**src/rtl/vga_fb_arbiter.sv**
```systemverilog
// Single-port framebuffer scheduler: VGA scan-out reads take every 2^SCALE_LOG2-th
// visible pixel slot; the remaining slots serve a fill engine, then a CPU write FIFO.
module vga_fb_arbiter #(
   parameter int FB_W       = 160,
   parameter int FB_H       = 120,
   parameter int SCALE_LOG2 = 2,
   parameter int DATA_W     = 3,
   parameter int ADDR_W     = 15,
   parameter int FIFO_DEPTH = 4
) (
   input  logic              clk,
   input  logic              rst_n,
   input  logic [9:0]        pixel_x,
   input  logic [9:0]        pixel_y,
   input  logic              video_on_in,
   input  logic              hsync_in,
   input  logic              vsync_in,
   input  logic              cpu_wr,
   input  logic [ADDR_W-1:0] cpu_addr,
   input  logic [DATA_W-1:0] cpu_data,
   output logic              cpu_ready,
   input  logic              clear_req,
   input  logic [DATA_W-1:0] clear_color,
   output logic              clear_busy,
   output logic [ADDR_W-1:0] mem_addr,
   output logic [DATA_W-1:0] mem_wdata,
   output logic              mem_we,
   input  logic [DATA_W-1:0] mem_rdata,
   output logic [DATA_W-1:0] rgb,
   output logic              hsync,
   output logic              vsync,
   output logic              video_on
);

   localparam int                FB_SIZE   = FB_W * FB_H;
   localparam int                PTR_W     = $clog2(FIFO_DEPTH);
   localparam int                ENTRY_W   = ADDR_W + DATA_W;
   localparam logic [31:0]       FB_SIZE_U = 32'(FB_SIZE);
   localparam logic [ADDR_W-1:0] CLR_LAST  = ADDR_W'(FB_SIZE - 1);
   localparam logic [ADDR_W-1:0] ADDR_ONE  = ADDR_W'(1'b1);
   localparam logic [PTR_W-1:0]  PTR_ONE   = PTR_W'(1'b1);
   localparam logic [PTR_W:0]    CNT_ONE   = (PTR_W + 1)'(1'b1);
   localparam logic [PTR_W:0]    CNT_FULL  = (PTR_W + 1)'(FIFO_DEPTH);

   typedef enum logic [0:0] {
      ST_IDLE  = 1'b0,
      ST_CLEAR = 1'b1
   } clr_state_t;

   clr_state_t          state_r;
   clr_state_t          state_next_s;

   logic                display_slot_s;
   logic                free_slot_s;
   logic [ADDR_W-1:0]   disp_addr_s;

   logic                clear_start_s;
   logic                clear_write_s;
   logic                clr_last_s;
   logic [ADDR_W-1:0]   clr_addr_r;
   logic [DATA_W-1:0]   clr_color_r;
   logic                clear_busy_r;

   logic [ENTRY_W-1:0]  fifo_mem_r [FIFO_DEPTH];
   logic [PTR_W-1:0]    wr_ptr_r;
   logic [PTR_W-1:0]    rd_ptr_r;
   logic [PTR_W:0]      count_r;
   logic                fifo_full_s;
   logic                fifo_empty_s;
   logic                addr_in_range_s;
   logic                push_s;
   logic                store_s;
   logic                pop_s;
   logic [ENTRY_W-1:0]  fifo_head_s;

   logic [1:0]          tag_r;
   logic [DATA_W-1:0]   pix_r;
   logic [DATA_W-1:0]   rgb_r;
   logic [2:0]          von_r;
   logic [2:0]          hs_r;
   logic [2:0]          vs_r;

   assign display_slot_s = video_on_in && (pixel_x[SCALE_LOG2-1:0] == {SCALE_LOG2{1'b0}});
   assign free_slot_s    = ~display_slot_s;
   assign disp_addr_s    = ADDR_W'(32'(pixel_y >> SCALE_LOG2) * 32'(FB_W)
                                   + 32'(pixel_x >> SCALE_LOG2));

   assign clr_last_s     = (clr_addr_r == CLR_LAST);

   // Readiness tracks fullness only, so a same-cycle pop never admits a push into a full FIFO
   assign fifo_full_s     = (count_r == CNT_FULL);
   assign fifo_empty_s    = (count_r == {(PTR_W + 1){1'b0}});
   assign addr_in_range_s = (32'(cpu_addr) < FB_SIZE_U);
   assign cpu_ready       = rst_n & ~fifo_full_s;
   assign push_s          = cpu_wr & cpu_ready;
   assign store_s         = push_s & addr_in_range_s;
   assign pop_s           = free_slot_s & (state_r == ST_IDLE) & ~fifo_empty_s;
   assign fifo_head_s     = fifo_mem_r[rd_ptr_r];

   // Clear FSM state register
   always_ff @(posedge clk or negedge rst_n) begin
      if (!rst_n) begin
         state_r <= ST_IDLE;
      end else begin
         state_r <= state_next_s;
      end
   end

   // Clear FSM next-state logic
   always_comb begin
      state_next_s = state_r;
      case (state_r)
         ST_IDLE: begin
            if (clear_req) begin
               state_next_s = ST_CLEAR;
            end else begin
               state_next_s = ST_IDLE;
            end
         end
         ST_CLEAR: begin
            if (clear_write_s && clr_last_s) begin
               state_next_s = ST_IDLE;
            end else begin
               state_next_s = ST_CLEAR;
            end
         end
         default: state_next_s = ST_IDLE;
      endcase
   end

   // Clear FSM outputs
   always_comb begin
      clear_start_s = 1'b0;
      clear_write_s = 1'b0;
      case (state_r)
         ST_IDLE:  clear_start_s = clear_req;
         ST_CLEAR: clear_write_s = free_slot_s;
         default: begin
            clear_start_s = 1'b0;
            clear_write_s = 1'b0;
         end
      endcase
   end

   // Fill address walker and latched fill colour
   always_ff @(posedge clk or negedge rst_n) begin
      if (!rst_n) begin
         clr_addr_r   <= {ADDR_W{1'b0}};
         clr_color_r  <= {DATA_W{1'b0}};
         clear_busy_r <= 1'b0;
      end else begin
         if (clear_start_s) begin
            clr_addr_r  <= {ADDR_W{1'b0}};
            clr_color_r <= clear_color;
         end else if (clear_write_s) begin
            clr_addr_r <= clr_addr_r + ADDR_ONE;
         end
         clear_busy_r <= (state_next_s == ST_CLEAR);
      end
   end

   assign clear_busy = clear_busy_r;

   // CPU write FIFO; out-of-range entries are acknowledged but never stored
   always_ff @(posedge clk or negedge rst_n) begin
      if (!rst_n) begin
         wr_ptr_r <= {PTR_W{1'b0}};
         rd_ptr_r <= {PTR_W{1'b0}};
         count_r  <= {(PTR_W + 1){1'b0}};
         for (int i = 0; i < FIFO_DEPTH; i++) begin
            fifo_mem_r[i] <= {ENTRY_W{1'b0}};
         end
      end else begin
         if (store_s) begin
            fifo_mem_r[wr_ptr_r] <= {cpu_addr, cpu_data};
            wr_ptr_r             <= wr_ptr_r + PTR_ONE;
         end
         if (pop_s) begin
            rd_ptr_r <= rd_ptr_r + PTR_ONE;
         end
         case ({store_s, pop_s})
            2'b10:   count_r <= count_r + CNT_ONE;
            2'b01:   count_r <= count_r - CNT_ONE;
            default: count_r <= count_r;
         endcase
      end
   end

   // RAM port: display read > fill write > FIFO write > idle (address holds)
   always_ff @(posedge clk or negedge rst_n) begin
      if (!rst_n) begin
         mem_addr  <= {ADDR_W{1'b0}};
         mem_wdata <= {DATA_W{1'b0}};
         mem_we    <= 1'b0;
      end else begin
         if (display_slot_s) begin
            mem_addr <= disp_addr_s;
            mem_we   <= 1'b0;
         end else if (clear_write_s) begin
            mem_addr  <= clr_addr_r;
            mem_wdata <= clr_color_r;
            mem_we    <= 1'b1;
         end else if (pop_s) begin
            mem_addr  <= fifo_head_s[ENTRY_W-1:DATA_W];
            mem_wdata <= fifo_head_s[DATA_W-1:0];
            mem_we    <= 1'b1;
         end else begin
            mem_we <= 1'b0;
         end
      end
   end

   // Read-return tag, pixel hold register and 3-stage sync alignment
   always_ff @(posedge clk or negedge rst_n) begin
      if (!rst_n) begin
         tag_r <= 2'b00;
         pix_r <= {DATA_W{1'b0}};
         rgb_r <= {DATA_W{1'b0}};
         von_r <= 3'b000;
         hs_r  <= 3'b111;
         vs_r  <= 3'b111;
      end else begin
         tag_r <= {tag_r[0], display_slot_s};
         if (tag_r[1]) begin
            pix_r <= mem_rdata;
         end
         rgb_r <= von_r[1] ? (tag_r[1] ? mem_rdata : pix_r) : {DATA_W{1'b0}};
         von_r <= {von_r[1:0], video_on_in};
         hs_r  <= {hs_r[1:0], hsync_in};
         vs_r  <= {vs_r[1:0], vsync_in};
      end
   end

   assign rgb      = rgb_r;
   assign video_on = von_r[2];
   assign hsync    = hs_r[2];
   assign vsync    = vs_r[2];

endmodule

```
**config.mk**
```make
export PLATFORM = asap7
export DESIGN_NAME = vga_fb_arbiter
export DESIGN_NICKNAME = d
export VERILOG_FILES = /design/src/rtl/vga_fb_arbiter.sv
export SDC_FILE = /design/constraint.sdc
export NUM_CORES = 1
export LEC_CHECK = 0
export BUFFER_PORTS_ARGS = -buffer_cell BUFx2_ASAP7_75t_R
export CAP_MARGIN = 20
export CORE_MARGIN = 2
export CORE_UTILIZATION = 60
export CORNER = BC
export CTS_CLUSTER_SIZE = 40
export DETAILED_ROUTE_END_ITERATION = 12
export HOLD_SLACK_MARGIN = 8.0
export PLACE_DENSITY = 0.82
export SLEW_MARGIN = 15
export SYNTH_ARGS = -nofsm -noshare
export SYNTH_HDL_FRONTEND = slang
export SYNTH_SLANG_ARGS = --single-unit
```
**constraint.sdc**
```tcl
# times in ps, capacitances in fF
create_clock -name clk -period 305 [get_ports clk]
set_input_delay 15.25 -clock clk [delete_from_list [all_inputs] [get_ports clk]]
set_output_delay 15.25 -clock clk [all_outputs]
set_load 1 [all_outputs]
```
* After elaboration in Yosys (flattened, before gate mapping)
Index checks and enable logic that the tools add are counted.
** Word-level totals
- Input bits :: 51
- Flip-flop bits (word level) :: 134
- Output and inout port bits :: 27
** Operators by class
- $mul :: 1
- Bitwise gates (word level) :: 11
- $lt $le $gt $ge :: 4
- $add $sub $neg :: 6
- Mux-type cells :: 24
- Equal/unequal tests :: 4
- Reduce and logical (&&, ||, !) cells :: 10
** Operator list (number)
- 15-bit two-way mux :: 5
- 72-bit bitwise mux :: 1
- 18-bit two-way mux :: 3
- 18-bit binary-select mux with 2-bit select :: 1
- 18-bit demux with 2-bit select :: 1
- 15-bit by 1-bit adder with 15-bit output, second input constant :: 1
- 15-bit by 8-bit adder with 15-bit output :: 1
- 15-bit == test, second input constant :: 1
- 15-bit less-than comparator, second input constant :: 1
- 3-bit two-way mux :: 4
- 8-bit by 3-bit multiplier with 10-bit output, second input constant :: 1
- 1-bit two-way mux :: 7
- 3-bit >= comparator, second input constant :: 2
- 2-bit NOT with 3-bit output :: 2
- 3-bit one-hot mux with 2 select lines :: 1
- 2-bit nonzero test :: 3
- 1-bit bitwise AND :: 5
- 2-bit by 1-bit adder with 2-bit output, second input constant :: 2
- 1-bit NOT :: 4
- 3-bit by 1-bit adder with 3-bit output, second input constant :: 1
- 3-bit == test, second input constant :: 1
- 1-bit logical AND :: 3
- 3-bit logical NOT :: 1
- 3-bit by 1-bit less-than comparator with 1-bit output, second input constant :: 1
- 7 further kinds :: 7

* Logic depth before layout (Yosys ltp)
Gate-level depths: netlist (run 1).
- Depth after elaboration :: 8
- Mapped depth :: 10

* Worst setup path before layout (run 1)
OpenSTA, ideal clock, no wires.
- Path type :: input -> register
- From :: input port pixel_y[4]
- To :: register mem_addr[14]
- Required time :: 290.3 ps
- Path buffers :: 1
- Path slack :: 45.8 ps
- Stages on the path :: 10
- Arrival :: 244.6 ps
- Cell sequence :: BUFx2 AND2x2 FAx1 XNOR2x2 XNOR2x2 OR3x1 NOR2x1 AND3x1 AND5x1 OR3x1
** Between the ends
- Cells in the longest elaborated chain, start to end :: 3
** RTL lines
- from (decl) :: line 14 : input logic [9:0] pixel_y,
- 8-bit by 3-bit multiplier with 10-bit output :: line 85 : assign disp_addr_s = ADDR_W'(32'(pixel_y >> SCALE_LOG2) * 32'(FB_W)
- 15-bit by 8-bit adder with 15-bit output :: line 86 : + 32'(pixel_x >> SCALE_LOG2));
- 15-bit two-way mux :: line 196 : if (display_slot_s) begin
- to (signal assigned) :: line 197 : mem_addr <= disp_addr_s;
- to (signal assigned) :: line 200 : mem_addr <= clr_addr_r;
- to (signal assigned) :: line 204 : mem_addr <= fifo_head_s[ENTRY_W-1:DATA_W];
- to (decl) :: line 25 : output logic [ADDR_W-1:0] mem_addr,
Every way passes these cells.
A chain may end at the register's enable or synchronous reset.

* Final worst setup path (run 1)
- From :: register clr_addr_r[1]
- To :: register clr_addr_r[14]
** Between the ends
- Cells in the longest elaborated chain, start to end :: 3
** RTL lines
- from (decl) :: line 60 : logic [ADDR_W-1:0] clr_addr_r;
- from (signal assigned) :: line 148 : clr_addr_r <= {ADDR_W{1'b0}};
- from (signal assigned) :: line 153 : clr_addr_r <= {ADDR_W{1'b0}};
- from (signal assigned) :: line 156 : clr_addr_r <= clr_addr_r + ADDR_ONE;
- 15-bit by 1-bit adder with 15-bit output :: line 156
- 15-bit two-way mux :: line 155 : end else if (clear_write_s) begin
- 15-bit two-way mux :: line 152 : if (clear_start_s) begin
Every way passes these cells. The select of a mux whose other input is x is not followed.

==> results of run 1 <==
==> cell usage in the layout (no fill, tap or decap), types with 3 or more instances in the layout <==
cell,instances
OAI21x1_ASAP7_75t_R,5
BUFx10_ASAP7_75t_R,16
NOR2x1_ASAP7_75t_R,60
AO32x1_ASAP7_75t_R,8
INVx3_ASAP7_75t_R,4
OR3x1_ASAP7_75t_R,15
INVx5_ASAP7_75t_R,5
AND3x1_ASAP7_75t_R,23
BUFx2_ASAP7_75t_R,242
NAND2x1_ASAP7_75t_R,54
AO21x1_ASAP7_75t_R,106
INVx1_ASAP7_75t_R,90
BUFx6f_ASAP7_75t_R,4
OA21x2_ASAP7_75t_R,32
TIEHIx1_ASAP7_75t_R,134
AO221x1_ASAP7_75t_R,7
FAx1_ASAP7_75t_R,3
BUFx3_ASAP7_75t_R,11
OA211x2_ASAP7_75t_R,30
AOI22x1_ASAP7_75t_R,10
DFFASRHQNx1_ASAP7_75t_R,134
XNOR2x2_ASAP7_75t_R,18
AND4x1_ASAP7_75t_R,3
XOR2x2_ASAP7_75t_R,6
AND2x2_ASAP7_75t_R,47
OR2x2_ASAP7_75t_R,13
==> layout make-up <==
| type | count | share of cell area (%) |
|---|---|---|
| clock buffers | 20 | 2.981 |
| clock inverters | 12 | 0.9647 |
| inverters | 90 | 2.927 |
| multi-input cells | 464 | 34.66 |
| flip-flops and latches | 134 | 37.76 |
| well taps | 96 | 2.081 |
| tie cells | 134 | 4.357 |
| repair buffers | 257 | 14.26 |
==> final timing paths <==
kind,startpoint,endpoint,slack [ps],cells after the start
setup reg to reg,clr_addr_r[1],clr_addr_r[14],31,7
hold / removal,cpu_addr[8],fifo_mem_r[29],10,5
hold reg to reg,tag_r[0],tag_r[1],29,1
setup / recovery,clr_addr_r[1],clr_addr_r[14],31,7
max in group asynchronous,rst_n,hs_r[2],200,6
min in group asynchronous,rst_n,mem_addr[12],21,7
==> per-stage QoR <==
step	hold WS [ps]	instance area, um2	setup WS [ps]	cells
after CTS	8.046	134.3	33.42	1204
after global placement	12.27	117.0	32.02	1007
after global routing	8.954	134.5	27.82	1207
after detailed placement	12.02	117.0	26.83	1007
after floorplan	-10.54	110.4	45.76	864
final	10.13	134.5	30.71	1207
==> cell usage after synthesis, types with 6 or more instances <==
cell	number
AO21x1_ASAP7_75t_R	106
AOI22x1_ASAP7_75t_R	10
OR3x1_ASAP7_75t_R	15
INVx1_ASAP7_75t_R	90
AND2x2_ASAP7_75t_R	47
NOR2x1_ASAP7_75t_R	60
NAND2x1_ASAP7_75t_R	54
BUFx2_ASAP7_75t_R	38
XNOR2x2_ASAP7_75t_R	18
OA211x2_ASAP7_75t_R	30
OA21x2_ASAP7_75t_R	32
OR2x2_ASAP7_75t_R	13
AO221x1_ASAP7_75t_R	7
XOR2x2_ASAP7_75t_R	6
AO32x1_ASAP7_75t_R	8
DFFASRHQNx1_ASAP7_75t_R	134
AND3x1_ASAP7_75t_R	23
==> sequential cells by signal, summed over array words and instances (netlist names) <==
| signal | cells |
|---|---|
| wr_ptr_r | 2 |
| hs_r | 3 |
| clr_addr_r | 15 |
| count_r | 3 |
| clear_busy | 1 |
| fifo_mem_r | 72 |
| mem_addr | 15 |
| pix_r | 3 |
| tag_r | 2 |
| clr_color_r | 3 |
| vs_r | 3 |
| rgb | 3 |
| rd_ptr_r | 2 |
| mem_wdata | 3 |
| mem_we | 1 |
| von_r | 3 |
==> worst register-to-register path, stage by stage (launching register included) <==
cell and delay, ps:
DFFASRHQNx1_ASAP7_75t_R 55, OR5x2_ASAP7_75t_R 50, OR3x1_ASAP7_75t_R 27, OR5x1_ASAP7_75t_R 43, OR3x2_ASAP7_75t_R 33, OR3x1_ASAP7_75t_R 28
AND3x1_ASAP7_75t_R 16, AO21x2_ASAP7_75t_R 18
==> per-layer routing <==
| layer | up-vias | track usage [%] |
|---|---|---|
| M2 | 4346 | 20.36 |
| M7 | - | 0 |
| M5 | 0 | 2.375 |
| M3 | 579 | 19.76 |
| M6 | 0 | 0 |
| M4 | 67 | 2.291 |
| M1 | 3028 | - |
==> where the power goes <==
| part | switching (mW) | leakage [nW] | total, mW | internal (mW) |
|---|---|---|---|---|
| clock network | 0.293 | 4.64 | 0.686 | 0.393 |
| registers | 0.207 | 15.6 | 1.17 | 0.965 |
| logic | 0.455 | 48.5 | 1.13 | 0.672 |
| total | 0.955 | 68.7 | 2.98 | 2.03 |
==> cells by family after synthesis <==
| family | after synthesis |
|---|---|
| AOI/OAI and AO/OA | 210 |
| xor gates and xnor gates | 24 |
| adders and majority gates | 5 |
| buffers and inverters | 132 |
| DFF | 134 |
| other | 1 |
| and+or+nand+nor | 225 |
==> results.py, run 1 <==
metrics = {
    "outcome": {
        "outcome": "finished, final reports clean",
    },
    "setup_path": {
        "slowest_delay_ps": 55,
        "worst_setup_path_start_kind": "flip-flop",
        "critical_path.cell_chain": "OR5x2, OR3x1, OR5x1, OR3x2, OR3x1, AND3x1, AO21x2",
        "family_of_cells_with_the_greatest_summed_delay_on_the_critical_path": "simple AND/OR/NAND/NOR gates",
        "crit_path_frequent_cell": "OR3x1_ASAP7_75t_R",
        "cp_data_required_time_ps": 360,
        "cpMaxStageDelayCell": "DFFASRHQNx1_ASAP7_75t_R",
        "end_kind": "flip-flop",
        "critical_path_arrival_ps": 329,
        "crit_path_max_fanout": 6,
        "cp.buffers_inverters": 0,
        "path_class": "reg -> reg",
    },
    "synthesis": {
        "synth_area_leader_cell": "DFFASRHQNx1_ASAP7_75t_R",
        "synth-adder-area-share_pct": 0.8367,
        "yosys.area_share.xor_xnor_pct": 3.681,
        "ys_warn_count": 1,
        "synth_comb_area_leader": "compound AO/OA/AOI/OAI gates",
        "synth.area.top_cells": "DFFASRHQNx1_ASAP7_75t_R, AO21x1_ASAP7_75t_R, NOR2x1_ASAP7_75t_R",
        "synth.cell_area_um2": 104.6,
        "synth_seq_cells": 134,
        "synth_top_cell_area_share_pct": 48.58,
        "synth-simple-area-share_pct": 19.19,
        "ys_seq_area_share_pct": 48.58,
        "post_synth_num_cell_types": 39,
        "synth-compound-area-share_pct": 20.89,
        "synthesis.area_per_instance_um2": 0.1430,
        "netlist_instances": 731,
        "synth-main-ff-cell": "DFFASRHQNx1_ASAP7_75t_R",
        "ys_async_sr_fraction_pct": 100.0,
    },
    "global_routing": {
        "grt_remaining_overflow": 0,
        "grt_start_max_net_pins": 134,
        "grt_pass1_wl_um": 3673,
        "globalRouteTotalUtil_pct": 9.236,
        "first_global_vias": 7445,
    },
    "clock_network": {
        "ctsRootBufferMaster": "BUFx4_ASAP7_75t_R",
        "clk_path_buf_depth": 2,
        "worst_skew_pair.late_latency_ps": 62,
        "cts_htree_levels": 4,
        "numCtsBuffers": 17,
        "cts_hold_buffers": 165,
        "tritoncts_clock_tree": "done",
        "cts-resized-gates": 0,
        "post-cts-setup-buffers": 0,
        "path_clk_slew_ps": 12,
        "clock_sink_count": 134,
    },
    "cells_and_area": {
        "multi_input_area_um2": 46.63,
        "fill_cells": 778,
        "num-nets-final": 1152,
        "register_area_um2": 50.80,
        "insertedDiodeCount": 0,
        "post_route_cells_drive_above_1_share_pct": 40.14,
        "syn_to_final_growth_pct": 28.66,
        "layout.core_utilization_pct": 79.10,
    },
    "detailed_routing": {
        "avgViaCountPerCell": 6.645,
        "detail_route.wl_per_cell_um": 1.845,
        "dr_wl_m3_um": 1155,
        "detailedRoute.firstPassIterationCount": 5,
        "drt.antenna.violating_nets": 0,
        "first_iter_violations": 187,
        "routed.top_layer": "M5",
        "vias": 8020,
        "drt-m2-wl_um": 747,
        "routed-wl-m4_um": 253,
        "wirelength_um": 2227,
        "detail_route.drc_violations": 0,
    },
    "floorplanning": {
        "die_width_um": 17.20,
        "initial_utilization_pct": 61.48,
        "die-height_um": 17.20,
        "num_io_pins": 78,
        "fp.coreArea_um2": 170.1,
        "die_ar_um2": 295.8,
        "rows": 48,
    },
    "flow_run": {
        "maxcap_viol_count": 0,
    },
    "timing": {
        "totalNegativeSetupSlack_ps": 0,
        "layout_worst_path_cycle_share_pct": 89.93,
        "layout_min_cycle_time_ps": 274.3,
        "finalSetupViolations": 0,
        "skew_ps": 4.317,
        "worst_slew_pin_slew_ps": 200.3,
        "hold_viol": 0,
        "finalMaxSlewViolations": 0,
        "max_clock_freq_mhz": 3646,
        "max_slew_margin_pct": 37.42,
        "rsz0062_at_grt": "no",
    },
    "placed_design": {
        "gp_routability_congestion": 0.6064,
        "place.port_buffers": 75,
        "hpwl_um": 1439,
    },
    "hold_path": {
        "min-delay-path-class": "in -> reg",
    },
    "pwr": {
        "p_leak_nw": 68.71,
        "total_power_mw": 2.984,
        "ir_drop_mv": 7.037,
        "pwr_density_cell_nw_per_um2": 22180,
    },
}
Power figures use the tool's default switching activity.
==> run 2, diff against run 1 <==
--- a/config.mk
+++ b/config.mk
@@ -5,15 +5,16 @@
 export SDC_FILE = /design/constraint.sdc
 export NUM_CORES = 1
 export LEC_CHECK = 0
+export ABC_AREA = 1
 export BUFFER_PORTS_ARGS = -buffer_cell BUFx2_ASAP7_75t_R
 export CAP_MARGIN = 20
 export CORE_MARGIN = 2
 export CORE_UTILIZATION = 60
 export CORNER = BC
-export CTS_CLUSTER_SIZE = 40
 export DETAILED_ROUTE_END_ITERATION = 12
 export HOLD_SLACK_MARGIN = 8.0
 export PLACE_DENSITY = 0.82
+export SETUP_SLACK_MARGIN = 20.0
 export SLEW_MARGIN = 15
 export SYNTH_ARGS = -nofsm -noshare
 export SYNTH_HDL_FRONTEND = slang
==> results.py, run 2 <==
metrics = {
    "outcome": {
        "outcome": "finished, final reports clean",
    },
    "timing": {
        "finalMaxSlewViolations": 0,
        "layout_worst_path_cycle_share_pct": 88.38,
        "hold_viol": 0,
        "worst_slew_pin_slew_ps": 151.0,
        "skew_ps": 4.254,
        "max_clock_freq_mhz": 3710,
        "rsz0062_at_grt": "no",
        "worst_setup_margin_ps": 35.44,
        "layout_min_cycle_time_ps": 269.6,
        "timing.hold.ws_ps": 10.24,
        "max_slew_margin_pct": 52.83,
        "totalNegativeSetupSlack_ps": 0,
        "finalSetupViolations": 0,
    },
    "cells_and_area": {
        "reg_top3": "fifo_mem_r (72), clr_addr_r (15), mem_addr (15)",
        "finish.cell_count_without_fillers": 1212,
        "flip_flop_count_of_the_largest_register_all_copies_and_words_added": 72,
        "max_flop_register": "fifo_mem_r",
        "post_route_cells_drive_above_1_share_pct": 35.82,
        "layout_common_cells": "BUFx2_ASAP7_75t_R, DFFASRHQNx1_ASAP7_75t_R, TIEHIx1_ASAP7_75t_R, NAND2x1_ASAP7_75t_R, INVx1_ASAP7_75t_R",
        "insertedDiodeCount": 0,
        "syn_to_final_growth_pct": 27.06,
        "final_instance_area_um2": 136.8,
        "layout.cells.most_common": "BUFx2_ASAP7_75t_R",
        "num-nets-final": 1155,
    },
    "pwr": {
        "ir_drop_mv": 8.009,
        "p_leak_nw": 66.73,
        "pwr_density_cell_nw_per_um2": 24000,
    },
    "synthesis": {
        "synthesis.area_per_instance_um2": 0.1465,
        "synth_area_leader_cell": "DFFASRHQNx1_ASAP7_75t_R",
        "post_synth_num_cell_types": 41,
        "synth-main-ff-cell": "DFFASRHQNx1_ASAP7_75t_R",
        "ys_async_sr_fraction_pct": 100.0,
        "synth.area.top_cells": "DFFASRHQNx1_ASAP7_75t_R, NAND2x1_ASAP7_75t_R, AO21x1_ASAP7_75t_R",
        "synth_seq_cells": 134,
        "ys_seq_area_share_pct": 47.18,
        "netlist_instances": 735,
        "synth_common_cells": "DFFASRHQNx1_ASAP7_75t_R, NAND2x1_ASAP7_75t_R, INVx1_ASAP7_75t_R",
        "synthMostInstantiatedCell": "DFFASRHQNx1_ASAP7_75t_R",
        "ys_warn_count": 1,
        "synth.cell_area_um2": 107.7,
        "synth_top_cell_area_share_pct": 47.18,
    },
    "floorplanning": {
        "die_ar_um2": 302.6,
        "fp.coreArea_um2": 176.5,
        "rows": 49,
        "die_width_um": 17.40,
        "num_io_pins": 78,
        "die-height_um": 17.40,
        "initial_utilization_pct": 61.02,
    },
    "placed_design": {
        "post_dp_cell_area_um2": 120.1,
        "place.port_buffers": 75,
        "placed_cell_count": 1022,
        "gp_routability_congestion": 0.5566,
        "hpwl_um": 1467,
        "dp_slack_ps": 42.07,
    },
    "setup_path": {
        "cp-startpoint": "video_on_in",
        "crit_path_frequent_cell": "BUFx2_ASAP7_75t_R",
        "crit_path_end": "mem_addr[5]",
        "slowest_delay_ps": 40,
        "reg2reg_slack_ps": 44,
        "critical_path.cell_chain": "BUFx2, BUFx2, BUFx2, BUFx2, BUFx2, BUFx2, INVx1, NOR3x2, INVx2, NAND2x1, NOR2x1, BUFx3, INVx1, OA21x2, BUFx2, AOI22x1",
        "reg2regPathDepth": 10,
        "r2r-start": "count_r[1]",
        "crit_path_max_fanout": 17,
        "path_class": "in -> reg",
        "worst_setup_path_start_kind": "input port",
        "end_kind": "flip-flop",
        "critical_path_arrival_ps": 313,
        "cpMaxStageDelayCell": "INVx1_ASAP7_75t_R",
        "worst_r2r_endpoint": "fifo_mem_r[5]",
        "cp_data_required_time_ps": 348,
    },
    "detailed_routing": {
        "avgViaCountPerCell": 6.629,
        "dr_wl_m3_um": 1178,
        "detail_route.drc_violations": 0,
        "wirelength_um": 2265,
        "drt.antenna.violating_nets": 0,
        "vias": 8034,
        "routed-wl-m4_um": 262,
        "detail_route.wl_per_cell_um": 1.869,
        "first_iter_violations": 185,
        "drt-m2-wl_um": 747,
        "detailedRoute.firstPassIterationCount": 4,
    },
    "clock_network": {
        "cts-resized-gates": 0,
        "path_clk_slew_ps": 12,
        "cts_hold_buffers": 157,
        "clk_path_buf_depth": 2,
        "ctsRootBufferMaster": "BUFx4_ASAP7_75t_R",
        "numCtsBuffers": 17,
        "worst_skew_pair.late_latency_ps": 63,
        "clock_sink_count": 134,
        "post-cts-setup-buffers": 0,
        "tritoncts_clock_tree": "done",
        "cts_htree_levels": 4,
    },
    "hold_path": {
        "min-delay-path-class": "in -> async",
    },
    "flow_run": {
        "maxcap_viol_count": 0,
    },
    "global_routing": {
        "globalRouteTotalUtil_pct": 9.285,
        "first_global_vias": 7507,
        "grt_pass1_wl_um": 3697,
        "grt_remaining_overflow": 0,
        "grt_start_max_net_pins": 67,
    },
}
## run 2: cell count changes in the layout (fill, tap and decap cells not counted), sizes merged, moves of 15 or more
cell / before / now
AND2: 47 / 27
AND3: 23 / 8
AO21: 107 / 82
AOI21: 2 / 25
NAND2: 54 / 111
NOR2: 60 / 30
OA21: 32 / 47
OA211: 30 / 2
OAI21: 5 / 49
OR3: 17 / 0
## run 2: cell families after synthesis
group                    share of synthesized area, %
AO/OA/AOI/OAI                                   24.66
other                                         0.04062
buffers and inverters                           7.204
flip-flops                                      47.18
XOR/XNOR                                        3.751
adder cells (fa/ha/maj)                        0.5687
AND/OR/NAND/NOR                                 16.60
## run 2: worst min-delay path by stage
stage	start	endpoint	slack (ps)	cells past startpoint
2_1_floorplan	rst_n	hs_r[0]	-11	0
3_3_place_gp	hsync_in	hs_r[0]	16	1
3_5_place_dp	hsync_in	hs_r[0]	16	1
4_1_cts	rst_n	rgb[0]	8	5
5_1_grt	rst_n	rgb[0]	8	5
6_report	rst_n	von_r[2]	10	5
## run 2: worst max-delay path, delay by kind of cell
kind                   cells  cell delay (ps)
and+or+nand+nor            3               61
buffers and inverters     11              189
AOI/OAI and AO/OA          2               33
## run 2: power by group
| group | switching (mW) | leakage, nW | internal (mW) |
|---|---|---|---|
| sequential | 0.204 | 15.7 | 1.01 |
| combinational | 0.695 | 46.5 | 0.695 |
| clock | 0.296 | 4.53 | 0.380 |
## run 2: metal layers
layer / track usage (%) / part of all wire [%]
M6: 0 / 0
M7: 0 / 0
M5: 2.387 / 3.4
M2: 20.66 / 33
M3: 19.39 / 52
M4: 2.745 / 12
## run 2: area by class of cell
class                           instances  area (um2)
Timing Repair Buffer                  249       18.57
Clock buffer                           19       3.835
Tap cell                               98       2.858
Fill cell                             815       39.66
Tie cell                              134       5.861
Multi-Input combinational cell        465       49.08
Sequential cell                       134       50.80
Clock inverter                         13       1.371
Inverter                              100       4.432
## run 2: metrics by stage
step | util [%] | power, mW
floorplan | - | 2.307
global placement | 68.05 | 2.489
detailed placement | 68.05 | 2.504
CTS | 77.48 | 3.271
global route | 77.53 | 3.384
finish | 77.53 | 3.283
==> run 3, diff against run 2 <==
--- a/config.mk
+++ b/config.mk
@@ -12,7 +12,7 @@
 export CORE_UTILIZATION = 60
 export CORNER = BC
 export DETAILED_ROUTE_END_ITERATION = 12
-export HOLD_SLACK_MARGIN = 8.0
+export HOLD_SLACK_MARGIN = 15.0
 export PLACE_DENSITY = 0.82
 export SETUP_SLACK_MARGIN = 20.0
 export SLEW_MARGIN = 15
==> results.py, run 3 (synthesized netlist as in run 2, its figures left out) <==
metrics = {
    "cells_and_area": {
        "reg_top3": "fifo_mem_r (72), clr_addr_r (15), mem_addr (15)",
        "final_instance_area_um2": 137.9,
        "layout_common_cells": "BUFx2_ASAP7_75t_R, DFFASRHQNx1_ASAP7_75t_R, TIEHIx1_ASAP7_75t_R, NAND2x1_ASAP7_75t_R, INVx1_ASAP7_75t_R",
        "multi_input_area_um2": 49.08,
        "syn_to_final_growth_pct": 28.07,
        "flip_flop_count_of_the_largest_register_all_copies_and_words_added": 72,
        "register_area_um2": 50.80,
        "insertedDiodeCount": 0,
        "num-nets-final": 1170,
        "post_route_cells_drive_above_1_share_pct": 36.67,
        "max_flop_register": "fifo_mem_r",
        "layout.core_utilization_pct": 78.15,
        "fill_cells": 792,
        "finish.cell_count_without_fillers": 1227,
        "layout.cells.most_common": "BUFx2_ASAP7_75t_R",
    },
    "timing": {
        "skew_ps": 4.408,
        "finalMaxSlewViolations": 0,
        "hold_viol": 0,
        "rsz0062_at_grt": "no",
        "max_clock_freq_mhz": 3666,
        "max_slew_margin_pct": 50.76,
        "totalNegativeSetupSlack_ps": 0,
        "layout_min_cycle_time_ps": 272.8,
        "layout_worst_path_cycle_share_pct": 89.45,
        "worst_setup_margin_ps": 32.19,
        "worst_slew_pin_slew_ps": 157.6,
        "finalSetupViolations": 0,
        "timing.hold.ws_ps": 16.04,
    },
    "global_routing": {
        "globalRouteTotalUtil_pct": 9.399,
        "grt_pass1_wl_um": 3755,
        "grt_start_max_net_pins": 67,
        "first_global_vias": 7703,
        "grt_remaining_overflow": 0,
    },
    "setup_path": {
        "path_class": "reg -> reg",
        "reg2regPathDepth": 11,
        "cp.buffers_inverters": 4,
        "r2r-start": "count_r[1]",
        "critical_path.cell_chain": "AND2x4, INVx1, OA21x2, AND2x4, BUFx2, NAND2x2, NOR2x2, NAND2x2, BUFx6f, OA21x2, BUFx2",
        "critical_path_arrival_ps": 320,
        "worst_r2r_endpoint": "fifo_mem_r[5]",
        "worst_setup_path_start_kind": "flip-flop",
        "family_of_cells_with_the_greatest_summed_delay_on_the_critical_path": "simple AND/OR/NAND/NOR gates",
        "end_kind": "flip-flop",
        "cpMaxStageDelayCell": "DFFASRHQNx1_ASAP7_75t_R",
        "reg2reg_slack_ps": 32,
        "slowest_delay_ps": 51,
        "cp_data_required_time_ps": 352,
        "crit_path_max_fanout": 24,
    },
    "detailed_routing": {
        "first_iter_violations": 229,
        "drt.antenna.violating_nets": 0,
        "wirelength_um": 2272,
        "avgViaCountPerCell": 6.568,
        "detail_route.wl_per_cell_um": 1.852,
        "vias": 8059,
        "detailedRoute.firstPassIterationCount": 4,
        "detail_route.drc_violations": 0,
    },
    "clock_network": {
        "cts_htree_levels": 4,
        "numCtsBuffers": 17,
        "clk_path_buf_depth": 2,
        "path_clk_slew_ps": 14,
        "post-cts-setup-buffers": 0,
        "worst_skew_pair.late_latency_ps": 63,
        "tritoncts_clock_tree": "done",
        "ctsRootBufferMaster": "BUFx4_ASAP7_75t_R",
        "clock_sink_count": 134,
    },
    "placed_design": {
        "hpwl_um": 1467,
        "gp_routability_congestion": 0.5566,
        "place.port_buffers": 75,
        "placed_cell_count": 1022,
        "dp_slack_ps": 42.07,
        "post_dp_cell_area_um2": 120.1,
    },
    "floorplanning": {
        "num_io_pins": 78,
        "die-height_um": 17.40,
        "fp.coreArea_um2": 176.5,
        "initial_utilization_pct": 61.02,
        "rows": 49,
        "die_width_um": 17.40,
        "die_ar_um2": 302.6,
    },
    "hold_path": {
        "hold_path_depth": 6,
        "hold_start": "cpu_addr[0]",
        "min-delay-path-class": "in -> reg",
        "timing.hold.worst_endpoint": "fifo_mem_r[39]",
    },
    "pwr": {
        "total_power_mw": 3.293,
        "pwr_density_cell_nw_per_um2": 23880,
        "p_leak_nw": 67.43,
        "ir_drop_mv": 8.013,
    },
    "flow_run": {
        "maxcap_viol_count": 0,
    },
    "outcome": {
        "outcome": "finished, final reports clean",
    },
}
## run 3: report_power, final
group	internal [mW]	switching (mW)	total (mW)
sequential	1.01	0.203	1.22
combinational	0.701	0.699	1.40
clock	0.380	0.297	0.677
total	2.09	1.20	3.29
## run 3: cell type report
class                   instances  area share (%)
clock inverters                13          0.9939
clock buffers                  19           2.781
repair buffers                264           14.26
inverters                     100           3.214
well taps                      98           2.072
tie cells                     134           4.250
flip-flops and latches        134           36.84
multi-input cells             465           35.59
## run 3: layer usage
| layer | GRT usage (%) | vias up | wire length (um) |
|---|---|---|---|
| M7 | 0 | - | 0 |
| M6 | 0 | 0 | 0 |
| M5 | 2.627 | 0 | 83 |
| M4 | 2.849 | 74 | 263 |
| M3 | 19.59 | 565 | 1178 |
| M2 | 20.71 | 4380 | 746 |
| M1 | - | 3040 | - |
## run 3: worst max-delay path by stage
| stage | startpoint | endpoint | slack (ps) | cells after the start |
|---|---|---|---|---|
| 2_1_floorplan | pixel_y[4] | mem_addr[14] | 65 | 14 |
| 3_3_place_gp | pixel_y[4] | mem_addr[14] | 51 | 14 |
| 3_5_place_dp | pixel_y[4] | mem_addr[14] | 42 | 14 |
| 4_1_cts | count_r[1] | fifo_mem_r[6] | 37 | 11 |
| 5_1_grt | count_r[1] | fifo_mem_r[5] | 24 | 11 |
| 6_report | count_r[1] | fifo_mem_r[5] | 32 | 11 |
## run 3: worst register-to-register path: stages (launching register included)
cell and delay, ps:
DFFASRHQNx1_ASAP7_75t_R 51, AND2x4_ASAP7_75t_R 21, INVx1_ASAP7_75t_R 6, OA21x2_ASAP7_75t_R 18
AND2x4_ASAP7_75t_R 16, BUFx2_ASAP7_75t_R 15, NAND2x2_ASAP7_75t_R 13, NOR2x2_ASAP7_75t_R 15
NAND2x2_ASAP7_75t_R 29, BUFx6f_ASAP7_75t_R 30, OA21x2_ASAP7_75t_R 29, BUFx2_ASAP7_75t_R 12
## run 3: what timing repair did
action                                  CTS  global route
hold buffers                            173             0
hold endpoints to repair                193             0
resized for setup                         0             0
endpoints found under the setup margin    0             0
